===== src/rtl/fp32_add_sub.sv =====
// fp32_add_sub: binary32 adder/subtractor with a registered result and an overflow flag, one cycle of latency.
module fp32_add_sub (
    input  logic        clk,
    input  logic        rst,
    input  logic [31:0] a,
    input  logic [31:0] b,
    input  logic        op,
    output logic [31:0] out,
    output logic        o
);
    logic [31:0] w_b, w_x, w_y, w_res;
    logic        w_a_nan, w_b_nan, w_a_inf, w_b_inf, w_a_zero, w_b_zero, w_ovf, w_up;
    logic [7:0]  w_d;
    logic [50:0] w_mx, w_my, w_sum, w_norm;
    logic [5:0]  w_lz;
    logic [24:0] w_rnd;
    logic [9:0]  w_exp;
    logic [31:0] r_out;
    logic        r_o;
    assign w_b      = b ^ {op, 31'b0};
    assign w_a_nan  = (&a[30:23]) && (|a[22:0]);
    assign w_b_nan  = (&w_b[30:23]) && (|w_b[22:0]);
    assign w_a_inf  = (&a[30:23]) && !(|a[22:0]);
    assign w_b_inf  = (&w_b[30:23]) && !(|w_b[22:0]);
    assign w_a_zero = a[30:23] == 8'd0;
    assign w_b_zero = w_b[30:23] == 8'd0;
    assign w_x      = (a[30:0] >= w_b[30:0]) ? a : w_b;
    assign w_y      = (a[30:0] >= w_b[30:0]) ? w_b : a;
    assign w_d      = w_x[30:23] - w_y[30:23];
    // 26 spare low bits keep alignment exact up to d=26; beyond that the smaller operand is a lone sticky bit
    assign w_mx     = {2'b01, w_x[22:0], 26'b0};
    assign w_my     = (w_d > 8'd26) ? 51'd1 : ({2'b01, w_y[22:0], 26'b0} >> w_d);
    assign w_sum    = (w_x[31] == w_y[31]) ? w_mx + w_my : w_mx - w_my;
    always_comb begin
        w_lz = 6'd0;
        for (int i = 0; i < 51; i++)
            if (w_sum[i]) w_lz = 6'(50 - i);
    end
    // leading one lands on bit 50: mantissa [50:27], guard [26], sticky [25:0]
    assign w_norm   = w_sum << w_lz;
    assign w_up     = w_norm[26] & ((|w_norm[25:0]) | w_norm[27]);
    assign w_rnd    = {1'b0, w_norm[50:27]} + {24'b0, w_up};
    assign w_exp    = {2'b0, w_x[30:23]} + 10'd1 + {9'b0, w_rnd[24]} - {4'b0, w_lz};
    always_comb begin
        w_res = 32'h0;
        w_ovf = 1'b0;
        if (w_a_nan || w_b_nan || (w_a_inf && w_b_inf && a[31] != w_b[31])) w_res = 32'h7FC00000;
        else if (w_a_inf) w_res = a;
        else if (w_b_inf) w_res = w_b;
        else if (w_a_zero && w_b_zero) w_res = {a[31] & w_b[31], 31'b0};
        else if (w_a_zero) w_res = w_b;
        else if (w_b_zero) w_res = a;
        else if (w_sum == 51'd0) w_res = 32'h0;
        else if (w_exp[9] || w_exp == 10'd0) w_res = {w_x[31], 31'b0};
        else if (w_exp >= 10'd255) begin
            w_res = {w_x[31], 8'hFF, 23'b0};
            w_ovf = 1'b1;
        end
        else w_res = {w_x[31], w_exp[7:0], w_rnd[22:0]};
    end
    always_ff @(posedge clk or posedge rst) begin
        if (rst) begin
            r_out <= 32'h0;
            r_o   <= 1'b0;
        end else begin
            r_out <= w_res;
            r_o   <= w_ovf;
        end
    end
    assign out = r_out;
    assign o   = r_o;
endmodule


===== config.mk =====
export PLATFORM = asap7
export DESIGN_NAME = fp32_add_sub
export DESIGN_NICKNAME = d
export VERILOG_FILES = /design/src/rtl/fp32_add_sub.sv
export SDC_FILE = /design/constraint.sdc
export NUM_CORES = 1
export LEC_CHECK = 0
export BUFFER_PORTS_ARGS = -buffer_cell BUFx2_ASAP7_75t_R
export CORE_UTILIZATION = 40
export CORNER = TC
export DETAILED_ROUTE_END_ITERATION = 12
export GPL_TIMING_DRIVEN = 0
export PLACE_DENSITY_LB_ADDON = 0.08
export SETUP_SLACK_MARGIN = 2.0
export SLEW_MARGIN = 25
export SYNTH_ARGS = -nofsm -noshare
export SYNTH_HDL_FRONTEND = slang
export SYNTH_SLANG_ARGS = --single-unit

===== constraint.sdc =====
# times in ps, capacitances in fF
create_clock -name clk -period 2430 [get_ports clk]
set_clock_uncertainty 20 [all_clocks]
set_input_delay 364.5 -clock clk [delete_from_list [all_inputs] [get_ports clk]]
set_output_delay 364.5 -clock clk [all_outputs]
set_load 5 [all_outputs]

==> results.txt, run 1 <==
----------------------------------------------------
[Place]
  Placer's final routability congestion estimate ... 0.648
  # port buffers ... 73
  DP Area ... about 260 µm²
  Detailed placer's ending HPWL ... 7.66 mm

[Global routing]
  Largest net degree at the start of global routing ... 34
  Wire length of the first global-routing pass ... around 13 mm
  Aggregate global routing overflow ... 0
  Via count of the first global-routing pass ... roughly 21000
  All-layer global routing usage ... ~15%

[Power and ir drop]
  PwrDens ... about 1600 nW/µm²
  Reported leakage power ... 208 nW
  Peak ir drop on the vdd network ... between 400 and 500 µV

[Job]
  # Max-Cap Violations ... 0

[Floorplan]
  Height of the die ... approximately 27 µm
  Core box area ... about 610 µm²
  Die footprint ... between 700 and 800 µm²
  # rows ... just over 90
  Chip width ... between 20 and 30 µm
  Total I/O pin count ... 100
  Initial cell density of the core ... between 40% and 50%

[CTS]
  Deepest clock path buffer count ... 2
  Number of buffers added by the clock tree synthesis step ... 5
  Clock-pin transition on the worst setup and hold timing paths ... around 18 ps
  Library cell used as clock root buffer ... BUFx8
  CTS tree ... built
  Sinks on the clock net ... 33
  Hold buffer count at CTS ... 0
  Setup bufs post-CTS ... 0
  Resize count post-CTS ... 0
  Htree depth ... 2

[Routing]
  DR WL/cell ... 3.66 µm
  Residual antenna-violating net count after detailed routing ... 0
  Detailed-route DRC error count ... 0
  Overall routed net length ... around 9.3 mm
  Violation count after the first detailed-route iteration ... between 700 and 800
  Iteration count of the initial detailed-routing pass ... 4
  Vias post-DR ... between 20000 and 25000
  Average via count per standard cell ... a little under 10

[Setup path]
  Critical path peak fanout ... 10
  Worst Path Buf+Inv ... 11
  Cell family with the largest share of critical-path delay ... simple AND/OR/NAND/NOR gates
  Critical-path cell with the highest stage delay ... OR5x1
  Startpoint kind of the worst setup timing path ... input pin
  Arrival time at the worst endpoint ... 2314 ps
  Worst setup path category ... input pin to register
  Critical path data required time ... around 2500 ps
  Library cell appearing most often on the critical path ... BUFx2
  Nature of the critical path endpoint ... register
  Peak per-stage delay on the critical path ... 66 ps

[Synthesis]
  Async set-reset flop share out of synthesis ... 100%
  Cell taking the most area after synthesis ... AO21x1
  Summed instance area of the synthesized netlist ... around 250 µm²
  Share of Yosys cell area claimed by the top area cell type ... between 6 and 7%
  Commonest register cell after synthesis ... DFFASRHQNx1
  Number of warning messages in the yosys log ... 1
  Number of library cell types mapped by synthesis ... 51
  Part of the Yosys area used for sequential elements ... approximately 5%
  Cell count after synthesis ... between 2000 and 2500
  Post-Synthesis Mean Instance Area ... between 0.1 and 0.15 µm²
  Cell types with the largest area share after synthesis ... AO21x1, XNOR2x2, AND2x2
  Number of synthesized register bits ... 33

[Layout]
  Final instance area ... around 260 µm²
  Number of diodes ... 0
  Fraction of layout cells with a size suffix above 1 ... between 40% and 50%
  Area growth from synthesis to final layout ... 5.35%
  Final net count ... between 2000 and 2500

[Timing]
  Fin Setup TNS ... 0 ps
  Count of final setup violators ... 0
  RSZ-0062 raised after global routing ... no
  Headroom to the max-slew limit ... roughly 57%
  Maximum operating frequency ... between 0.4 and 0.5 GHz
  Number of hold violations in the final report ... 0
  Measured slew at the worst slew-check pin ... approximately 140 ps
  Post-layout minimum cycle time ... 2290 ps
  Slew Viols, Final ... 0
  Tcrit/Tclk final ... approximately 94%

[Min path]
  Kind of path behind the tightest hold check ... input pin to asynchronous set/reset pin

[Outcome]
  Outcome ... complete, no violations

----------------------------------------------------
==> kinds of logic (layout without fill, tap and decap cells) <==
family          after synthesis  count (layout)  synth area share (%)
flops                        33              33                  5.08
buf+inv                     310             391                  8.05
fa+ha+maj                    43              43                  2.35
other cells                   1              33                0.0178
simple gates                902             902                  34.8
compound gates              823             823                  41.2
xor+xnor                    130             130                  8.47
==> metrics by stage <==
step                      util, %  setup WS (ps)  instances  hold WS [ps]  power (mW)
after floorplan                 -            359       2274           349       0.336
after global placement       42.5            132       2529           388       0.395
after detailed placement     42.5            128       2529           380       0.396
after CTS                    42.7            175       2537           327       0.410
after global routing         42.7            112       2537           327       0.427
final                        42.7            140       2537           324       0.414
==> layout by cell type (no fill, tap or decap), drive strengths merged, types with 65 or more instances in the layout <==
cell type and instances:
BUF 261, XNOR2 96, OA21 129, AO21 186, AND2 177, AO221 65, OA211 96, INV 130
AND3 131, OR3 97, NAND2 137, AND4 78, OR2 67
==> per-layer routing <==
layer  global-route usage, %  routed length (µm)  up-vias
M7                         0                   0        -
M6                    0.0257                   5        0
M5                      2.45                 260       10
M4                      3.35                1040      202
M3                      31.2                4640     2034
M2                      33.1                3340    13800
M1                         -                   -     8728
==> state kept, by name, summed over array words and instances, names as in the netlist <==
name,flops
o,1
out,32
==> path summary, 6_finish.rpt <==
check,startpoint,slack [ps],to,cells past startpoint
worst max-delay path,a[26],140,out[4]$_DFF_PP0_,54
worst min-delay path,rst,324,o$_DFF_PP0_,2
max in group asynchronous,rst,2035,out[16]$_DFF_PP0_,2
min in group clk,a[31],334,out[31]$_DFF_PP0_,3
==> power by group <==
group	total, mW	internal, mW	switching [mW]
Sequential	0.0283	0.0263	0.00199
Clock	0.0142	0.00762	0.00660
Combinational	0.372	0.163	0.208
Total	0.414	0.197	0.217
==> layout make-up <==
cell class                      instances  area, µm²
Tie cell                               33       1.44
Clock buffer                            5      0.875
Tap cell                              182       5.31
Inverter                              127       5.58
Sequential cell                        33       12.5
Multi-Input combinational cell       1898        214
Buffer                                183       14.3
Timing Repair Buffer                   73       5.32
Fill cell                            3351        348
Clock inverter                          3      0.262
==> synth_stat cells (3+ instances only) <==
library cell	instances
OA21x2	129
AND2x2	175
AO31x2	11
BUFx2	148
AND5x1	15
DFFASRHQNx1	33
NAND2x1	136
OR5x1	51
INVx1	126
AOI22x1	30
AO21x1	184
AO221x1	65
AOI21x1	56
AND4x2	3
OA211x2	96
OR2x2	67
BUFx6f	7
AOI211x1	20
BUFx3	28
NAND3x1	16
OAI21x1	54
AOI221x1	18
OR4x1	50
NOR3x1	18
XOR2x2	34
XNOR2x2	96
NOR2x1	64
MAJx2	41
OR3x1	96
OA22x2	8
AND4x1	75
AO211x2	14
AO22x1	51
OA31x2	23
OA221x2	6
OAI22x1	3
AND3x1	131
AO32x1	46
No activity file was read; power rests on OpenSTA's default activity.
==> run 2: changes to the inputs <==
Settings changed: CORE_ASPECT_RATIO set to 0.5, CORE_UTILIZATION 40 to 62.
==> results.txt, run 2 (synthesis gave the netlist of run 1 again) <==
----------------------------------------------------
[Outcome]
  Outcome ... complete, no violations

[Timing]
  Min Hold Slack ... 325 ps (+0.915 ps)
  Worst path setup slack after routing ... 184 ps (+44.6 ps)
  Slew Viols, Final ... 0 (unchanged)
  Count of final setup violators ... 0 (unchanged)
  Headroom to the max-slew limit ... 57.1% (-0.35 points)
  Tcrit/Tclk final ... 92.4% (-1.8 points)
  Number of hold violations in the final report ... 0 (unchanged)
  Maximum operating frequency ... 0.445 GHz (+2.0%)
  Measured slew at the worst slew-check pin ... 137 ps (+1.12 ps)
  Post-layout minimum cycle time ... 2246 ps (-44.6 ps)
  Fin Setup TNS ... 0 ps (unchanged)
  RSZ-0062 raised after global routing ... no

[Setup path]
  Critical-path cell with the highest stage delay ... OR5x1
  Nature of the critical path endpoint ... register
  Worst setup path category ... input pin to register
  Critical path data required time ... 2451 ps (-2 ps)
  Startpoint kind of the worst setup timing path ... input pin
  Library cell appearing most often on the critical path ... BUFx2
  Critical path peak fanout ... 10 (unchanged)
  Peak per-stage delay on the critical path ... 68 ps (+2 ps)
  Arrival time at the worst endpoint ... 2267 ps (-47 ps)

[Global routing]
  Via count of the first global-routing pass ... 20600 (-1.6%)
  Aggregate global routing overflow ... 0 (unchanged)
  Largest net degree at the start of global routing ... 34 (unchanged)
  Wire length of the first global-routing pass ... 11.9 mm (-8.8%)
  All-layer global routing usage ... 19.6% (+5.0 points)

[Place]
  Detailed placer's ending HPWL ... 6.77 mm (-12%)
  # port buffers ... 73 (unchanged)
  Minimum setup slack after placement ... 183 ps (+55.1 ps)
  Placer's final routability congestion estimate ... 0.691 (+6.6%)
  DP Area ... 257 µm² (-0.61%)

[Layout]
  Final instance area ... 258 µm² (-0.61%)
  Footprint of the multi-input gates ... 214 µm² (unchanged)
  Reg area ... 12.5 µm² (unchanged)
  Fraction of layout cells with a size suffix above 1 ... 41.7% (unchanged)
  Commonest non-fill, non-tap cell in the layout ... BUFx2
  Fill cell count ... 2382 (-29%)
  Commonest cells after routing, fill and taps aside ... BUFx2, AO21x1, AND2x2
  Number of flip-flops in the largest register ... 32 (unchanged)
  Number of diodes ... 0 (unchanged)
  Final net count ... 2423 (unchanged)
  Area growth from synthesis to final layout ... 4.71%

[Floorplan]
  # rows ... 51 (-44%)
  Initial cell density of the core ... 63.5% (+23 points)
  Die footprint ... 486 µm² (-32%)
  Total I/O pin count ... 100 (unchanged)
  Chip width ... 30.2 µm (+13%)
  Height of the die ... 16.1 µm (-40%)
  Core box area ... 387 µm² (-36%)

[CTS]
  Resize count post-CTS ... 0 (unchanged)
  Sinks on the clock net ... 33 (unchanged)
  Setup bufs post-CTS ... 0 (unchanged)
  Library cell used as clock root buffer ... BUFx8
  CTS tree ... built
  Htree depth ... 2 (unchanged)
  Clock-pin transition on the worst setup and hold timing paths ... 15 ps (-3 ps)
  Deepest clock path buffer count ... 2 (unchanged)
  Hold buffer count at CTS ... 0 (unchanged)
  Number of buffers added by the clock tree synthesis step ... 5 (unchanged)

[Routing]
  Residual antenna-violating net count after detailed routing ... 0 (unchanged)
  Iteration count of the initial detailed-routing pass ... 4 (unchanged)
  Average via count per standard cell ... 10.1 (+3.2%)
  Detailed-route DRC error count ... 0 (unchanged)
  Overall routed net length ... 8.29 mm (-11%)
  Violation count after the first detailed-route iteration ... 793 (+11%)
  DR WL/cell ... 3.34 µm (-8.7%)
  Vias post-DR ... 25000 (+0.99%)

[Job]
  # Max-Cap Violations ... 0 (unchanged)

[Power and ir drop]
  PwrDens ... 1600 nW/µm² (+0.37%)
  Reported leakage power ... 208 nW (unchanged)
  Peak ir drop on the vdd network ... 457 µV (+0.42%)
  Total power ... 0.413 mW (-0.24%)

[Min path]
  Kind of path behind the tightest hold check ... input pin to asynchronous set/reset pin

----------------------------------------------------
[run 2: worst paths after layout]
kind / startpoint / to / cells after the start
max: a[26] / out[4]$_DFF_PP0_ / 53
min: rst / out[26]$_DFF_PP0_ / 2
max in group asynchronous: rst / out[12]$_DFF_PP0_ / 2
min in group clk: b[25] / out[25]$_DFF_PP0_ / 3
[run 2: where the power goes]
group	internal [mW]	total (mW)	switching [mW]
clock network	0.00761	0.0138	0.00615
registers	0.0263	0.0283	0.00196
logic	0.163	0.371	0.208
[run 2: area by class of cell]
class | count | area share [%]
flip-flops and latches | 33 | 4.85
well taps | 128 | 1.45
clock buffers | 5 | 0.339
repair buffers | 73 | 2.06
plain buffers | 183 | 5.53
clock inverters | 3 | 0.102
tie cells | 33 | 0.560
multi-input cells | 1898 | 82.9
inverters | 127 | 2.17
[run 2: routing by layer]
layer | vias up | routed length (µm) | GRT usage [%]
M7 | - | 0 | 0
M6 | 0 | 38 | 0
M5 | 40 | 195 | 2.60
M4 | 317 | 1870 | 11.3
M3 | 2810 | 3620 | 36.1
M2 | 13100 | 2570 | 45.7
M1 | 8728 | - | -
[run 2: worst max-delay path: cells and delay by family]
kind                       cells  cell delay [ps]
buffers and inverters         11              338
AOI/OAI and AO/OA             21              701
adders and majority gates      2               50
and+or+nand+nor               16              666
xor gates and xnor gates       3              125
[run 2: stage by stage]
step,utilization [%],std cells
6_report,66.5,2483
5_1_grt,66.5,2483
4_1_cts,66.5,2483
3_5_place_dp,66.2,2475
3_3_place_gp,66.2,2475
2_1_floorplan,-,2274
==> run 3: changes to the inputs <==
Settings changed: ABC_AREA set to 1.
==> results.txt, run 3 <==
----------------------------------------------------
[Outcome]
  Outcome ... complete, no violations

[Timing]
  Post-layout minimum cycle time ... 2213 ps (-33.2 ps)
  Number of hold violations in the final report ... 0 (unchanged)
  Slew Viols, Final ... 0 (unchanged)
  Count of final setup violators ... 0 (unchanged)
  Headroom to the max-slew limit ... 51.8% (-5.3 points)
  RSZ-0062 raised after global routing ... no
  Measured slew at the worst slew-check pin ... 154 ps (+17.1 ps)
  Maximum operating frequency ... 0.452 GHz (+1.5%)
  Worst path setup slack after routing ... 217 ps (+33.2 ps)
  Tcrit/Tclk final ... 91.1% (-1.4 points)
  Fin Setup TNS ... 0 ps (unchanged)

[Power and ir drop]
  Reported leakage power ... 205 nW (-1.9%)
  Sequential share of power ... 5.8% (-1.0 points)
  PwrDens ... 1910 nW/µm² (+19%)
  Pint ... 0.197 mW (-0.22%)
  Total power ... 0.513 mW (+24%)
  Switching power summed over all nets ... 0.316 mW (+46%)
  Proportion of power drawn by the clock network ... 3.3% (about the same)
  Switching share of power ... 61.6% (+9.4 points)
  Peak ir drop on the vdd network ... 629 µV (+38%)
  Comb power frac ... 90.9% (+1.1 points)

[Layout]
  Final net count ... 2756 (+14%)
  Final instance area ... 268 µm² (+4.1%)
  Reg area ... 12.5 µm² (unchanged)
  Number of diodes ... 0 (unchanged)
  Footprint of the multi-input gates ... 216 µm² (+1.0%)
  Fraction of layout cells with a size suffix above 1 ... 22.3% (-19 points)
  Number of flip-flops in the largest register ... 32 (unchanged)
  Fill cell count ... 2575 (+8.1%)
  Commonest cells after routing, fill and taps aside ... NOR2x1, INVx1, OAI21x1
  Utilization after layout ... 66.6% (+0.10 points)
  Area growth from synthesis to final layout ... 4.92%
  Commonest non-fill, non-tap cell in the layout ... NOR2x1

[Setup path]
  Arrival time at the worst endpoint ... 2222 ps (-45 ps)
  Worst setup path category ... input pin to register
  Critical-path cell with the highest stage delay ... FAx1
  Peak per-stage delay on the critical path ... 67 ps (about the same)
  Critical Path Start ... a[25]
  Critical path data required time ... 2439 ps (-12 ps)
  Nature of the critical path endpoint ... register
  Library cell appearing most often on the critical path ... AOI21x1
  Startpoint kind of the worst setup timing path ... input pin
  Critical path peak fanout ... 10 (unchanged)

[Routing]
  Post-route M2 wirelength ... 2.69 mm (+4.7%)
  M3 wire length ... 3.20 mm (-12%)
  Residual antenna-violating net count after detailed routing ... 0 (unchanged)
  M4 wire len ... 1.26 mm (-32%)
  Violation count after the first detailed-route iteration ... 371 (-53%)
  Average via count per standard cell ... 8.11 (-19%)
  Vias post-DR ... 22800 (-8.5%)
  Detailed-route DRC error count ... 0 (unchanged)
  Iteration count of the initial detailed-routing pass ... 4 (unchanged)
  Overall routed net length ... 7.30 mm (-12%)
  DR WL/cell ... 2.59 µm (-22%)

[Place]
  # port buffers ... 82 (+12%)
  Placer's final routability congestion estimate ... 0.689 (-0.30%)
  Minimum setup slack after placement ... 188 ps (+4.25 ps)
  DP Area ... 267 µm² (+4.0%)
  Detailed placer's ending HPWL ... 6.39 mm (-5.7%)

[Synthesis]
  Summed instance area of the synthesized netlist ... 256 µm² (+3.9%)
  Part of the Yosys area used for sequential elements ... 4.89% (-0.19 points)
  Cell types with the highest counts after synthesis ... NOR2x1, INVx1, OAI21x1
  Cell types with the largest area share after synthesis ... OAI21x1, AOI21x1, NOR2x1
  Count leader, synth ... NOR2x1
  Commonest register cell after synthesis ... DFFASRHQNx1
  Post-Synthesis Mean Instance Area ... 0.0997 µm² (-9.2%)
  Async set-reset flop share out of synthesis ... 100% (unchanged)
  Number of warning messages in the yosys log ... 1 (unchanged)
  Cell count after synthesis ... 2566 (+14%)
  Cell taking the most area after synthesis ... OAI21x1
  Share of Yosys cell area claimed by the top area cell type ... 13.2% (+6.7 points)
  Number of synthesized register bits ... 33 (unchanged)
  Number of library cell types mapped by synthesis ... 45 (-12%)

[Global routing]
  All-layer global routing usage ... 17.3% (-2.2 points)
  Global Route M4 Usage ... 5.39% (-5.9 points)
  Aggregate global routing overflow ... 0 (unchanged)
  Highest-utilization routing layer at the global route stage ... M2
  Via count of the first global-routing pass ... 19700 (-4.1%)
  Global Route M3 Usage ... 32.2% (-3.9 points)
  M2 capacity usage during global routing ... 44.7% (-1.1 points)
  Wire length of the first global-routing pass ... 10.9 mm (-8.5%)
  Largest net degree at the start of global routing ... 34 (unchanged)

[Job]
  # Max-Cap Violations ... 0 (unchanged)

[CTS]
  Htree depth ... 2 (unchanged)
  Resize count post-CTS ... 0 (unchanged)
  Hold buffer count at CTS ... 0 (unchanged)
  Library cell used as clock root buffer ... BUFx8
  Sinks on the clock net ... 33 (unchanged)
  CTS tree ... built
  Clock-pin transition on the worst setup and hold timing paths ... 17 ps (about the same)
  Deepest clock path buffer count ... 2 (unchanged)
  Setup bufs post-CTS ... 0 (unchanged)
  Number of buffers added by the clock tree synthesis step ... 5 (unchanged)

[Min path]
  Kind of path behind the tightest hold check ... input pin to asynchronous set/reset pin

[Floorplan]
  Chip width ... 30.7 µm (+1.8%)
  Die footprint ... 503 µm² (+3.5%)
  Core box area ... 403 µm² (+3.9%)
  Height of the die ... 16.4 µm (+1.7%)
  Total I/O pin count ... 100 (unchanged)
  Initial cell density of the core ... 63.5% (about the same)
  # rows ... 52 (+2.0%)

----------------------------------------------------
==> run 3: cell types whose count changed in the layout (fill, tap and decap cells not counted), sizes merged, moves of 68 or more <==
cell | before | now
AOI21 | 56 | 280
OAI21 | 54 | 290
OA211 | 96 | 6
XNOR2 | 96 | 28
NOR2 | 64 | 385
AND3 | 131 | 60
NAND2 | 137 | 301
INV | 130 | 395
==> run 3: area by class of cell <==
cell class	count	area share, %
plain buffers	114	3.57
repair buffers	82	2.23
multi-input cells	2024	80.5
flip-flops and latches	33	4.66
clock inverters	1	0.0326
well taps	131	1.42
clock buffers	7	0.478
tie cells	33	0.538
inverters	394	6.58
==> run 3: power by group through the flow <==
stage / Clock [mW] / Combinational [mW] / Sequential [mW]
after CTS: 0.0167 / 0.461 / 0.0301
after global routing: 0.0173 / 0.483 / 0.0303
after detailed placement: 0 / 0.460 / 0.0305
after floorplan: 0 / 0.394 / 0.0293
final: 0.0168 / 0.466 / 0.0299
after global placement: 0 / 0.456 / 0.0303
==> run 3: worst max-delay path, delay by kind of cell <==
family	cells	cell delay [ps]
AO/OA/AOI/OAI	24	527
adder cells (fa/ha/maj)	4	177
buffers and inverters	14	372
AND/OR/NAND/NOR	28	665
XOR/XNOR	2	79
==> run 3: final timing paths <==
| check | endpoint | slack [ps] | depth (start not counted) |
|---|---|---|---|
| min in group clk | out[31]$_DFF_PP0_ | 326 | 2 |
| hold / removal | out[28]$_DFF_PP0_ | 326 | 2 |
| setup / recovery | out[19]$_DFF_PP0_ | 217 | 72 |
| max in group asynchronous | out[1]$_DFF_PP0_ | 2027 | 2 |
==> run 3: cells by family (layout without fill, tap and decap cells) <==
group | after synthesis | after routing | share of synthesized area [%]
simple gates | 1043 | 1043 | 39.6
fa+ha+maj | 6 | 6 | 0.365
flops | 33 | 33 | 4.89
buf+inv | 508 | 598 | 10.6
compound gates | 861 | 861 | 37.3
other cells | 1 | 33 | 0.0171
xor+xnor | 114 | 114 | 7.15
==> run 3: per-stage QoR <==
step	instances	hold slack [ps]
after global routing	2819	326
after detailed placement	2811	378
final	2819	326
after floorplan	2598	352
after CTS	2819	326
after global placement	2811	378
==> run 3: layer usage <==
layer | part of all wire [%] | vias to the layer above
M7 | 0 | -
M6 | 0.096 | 0
M5 | 1.9 | 4
M4 | 17 | 166
M3 | 44 | 1857
M2 | 37 | 12200
M1 | - | 8608
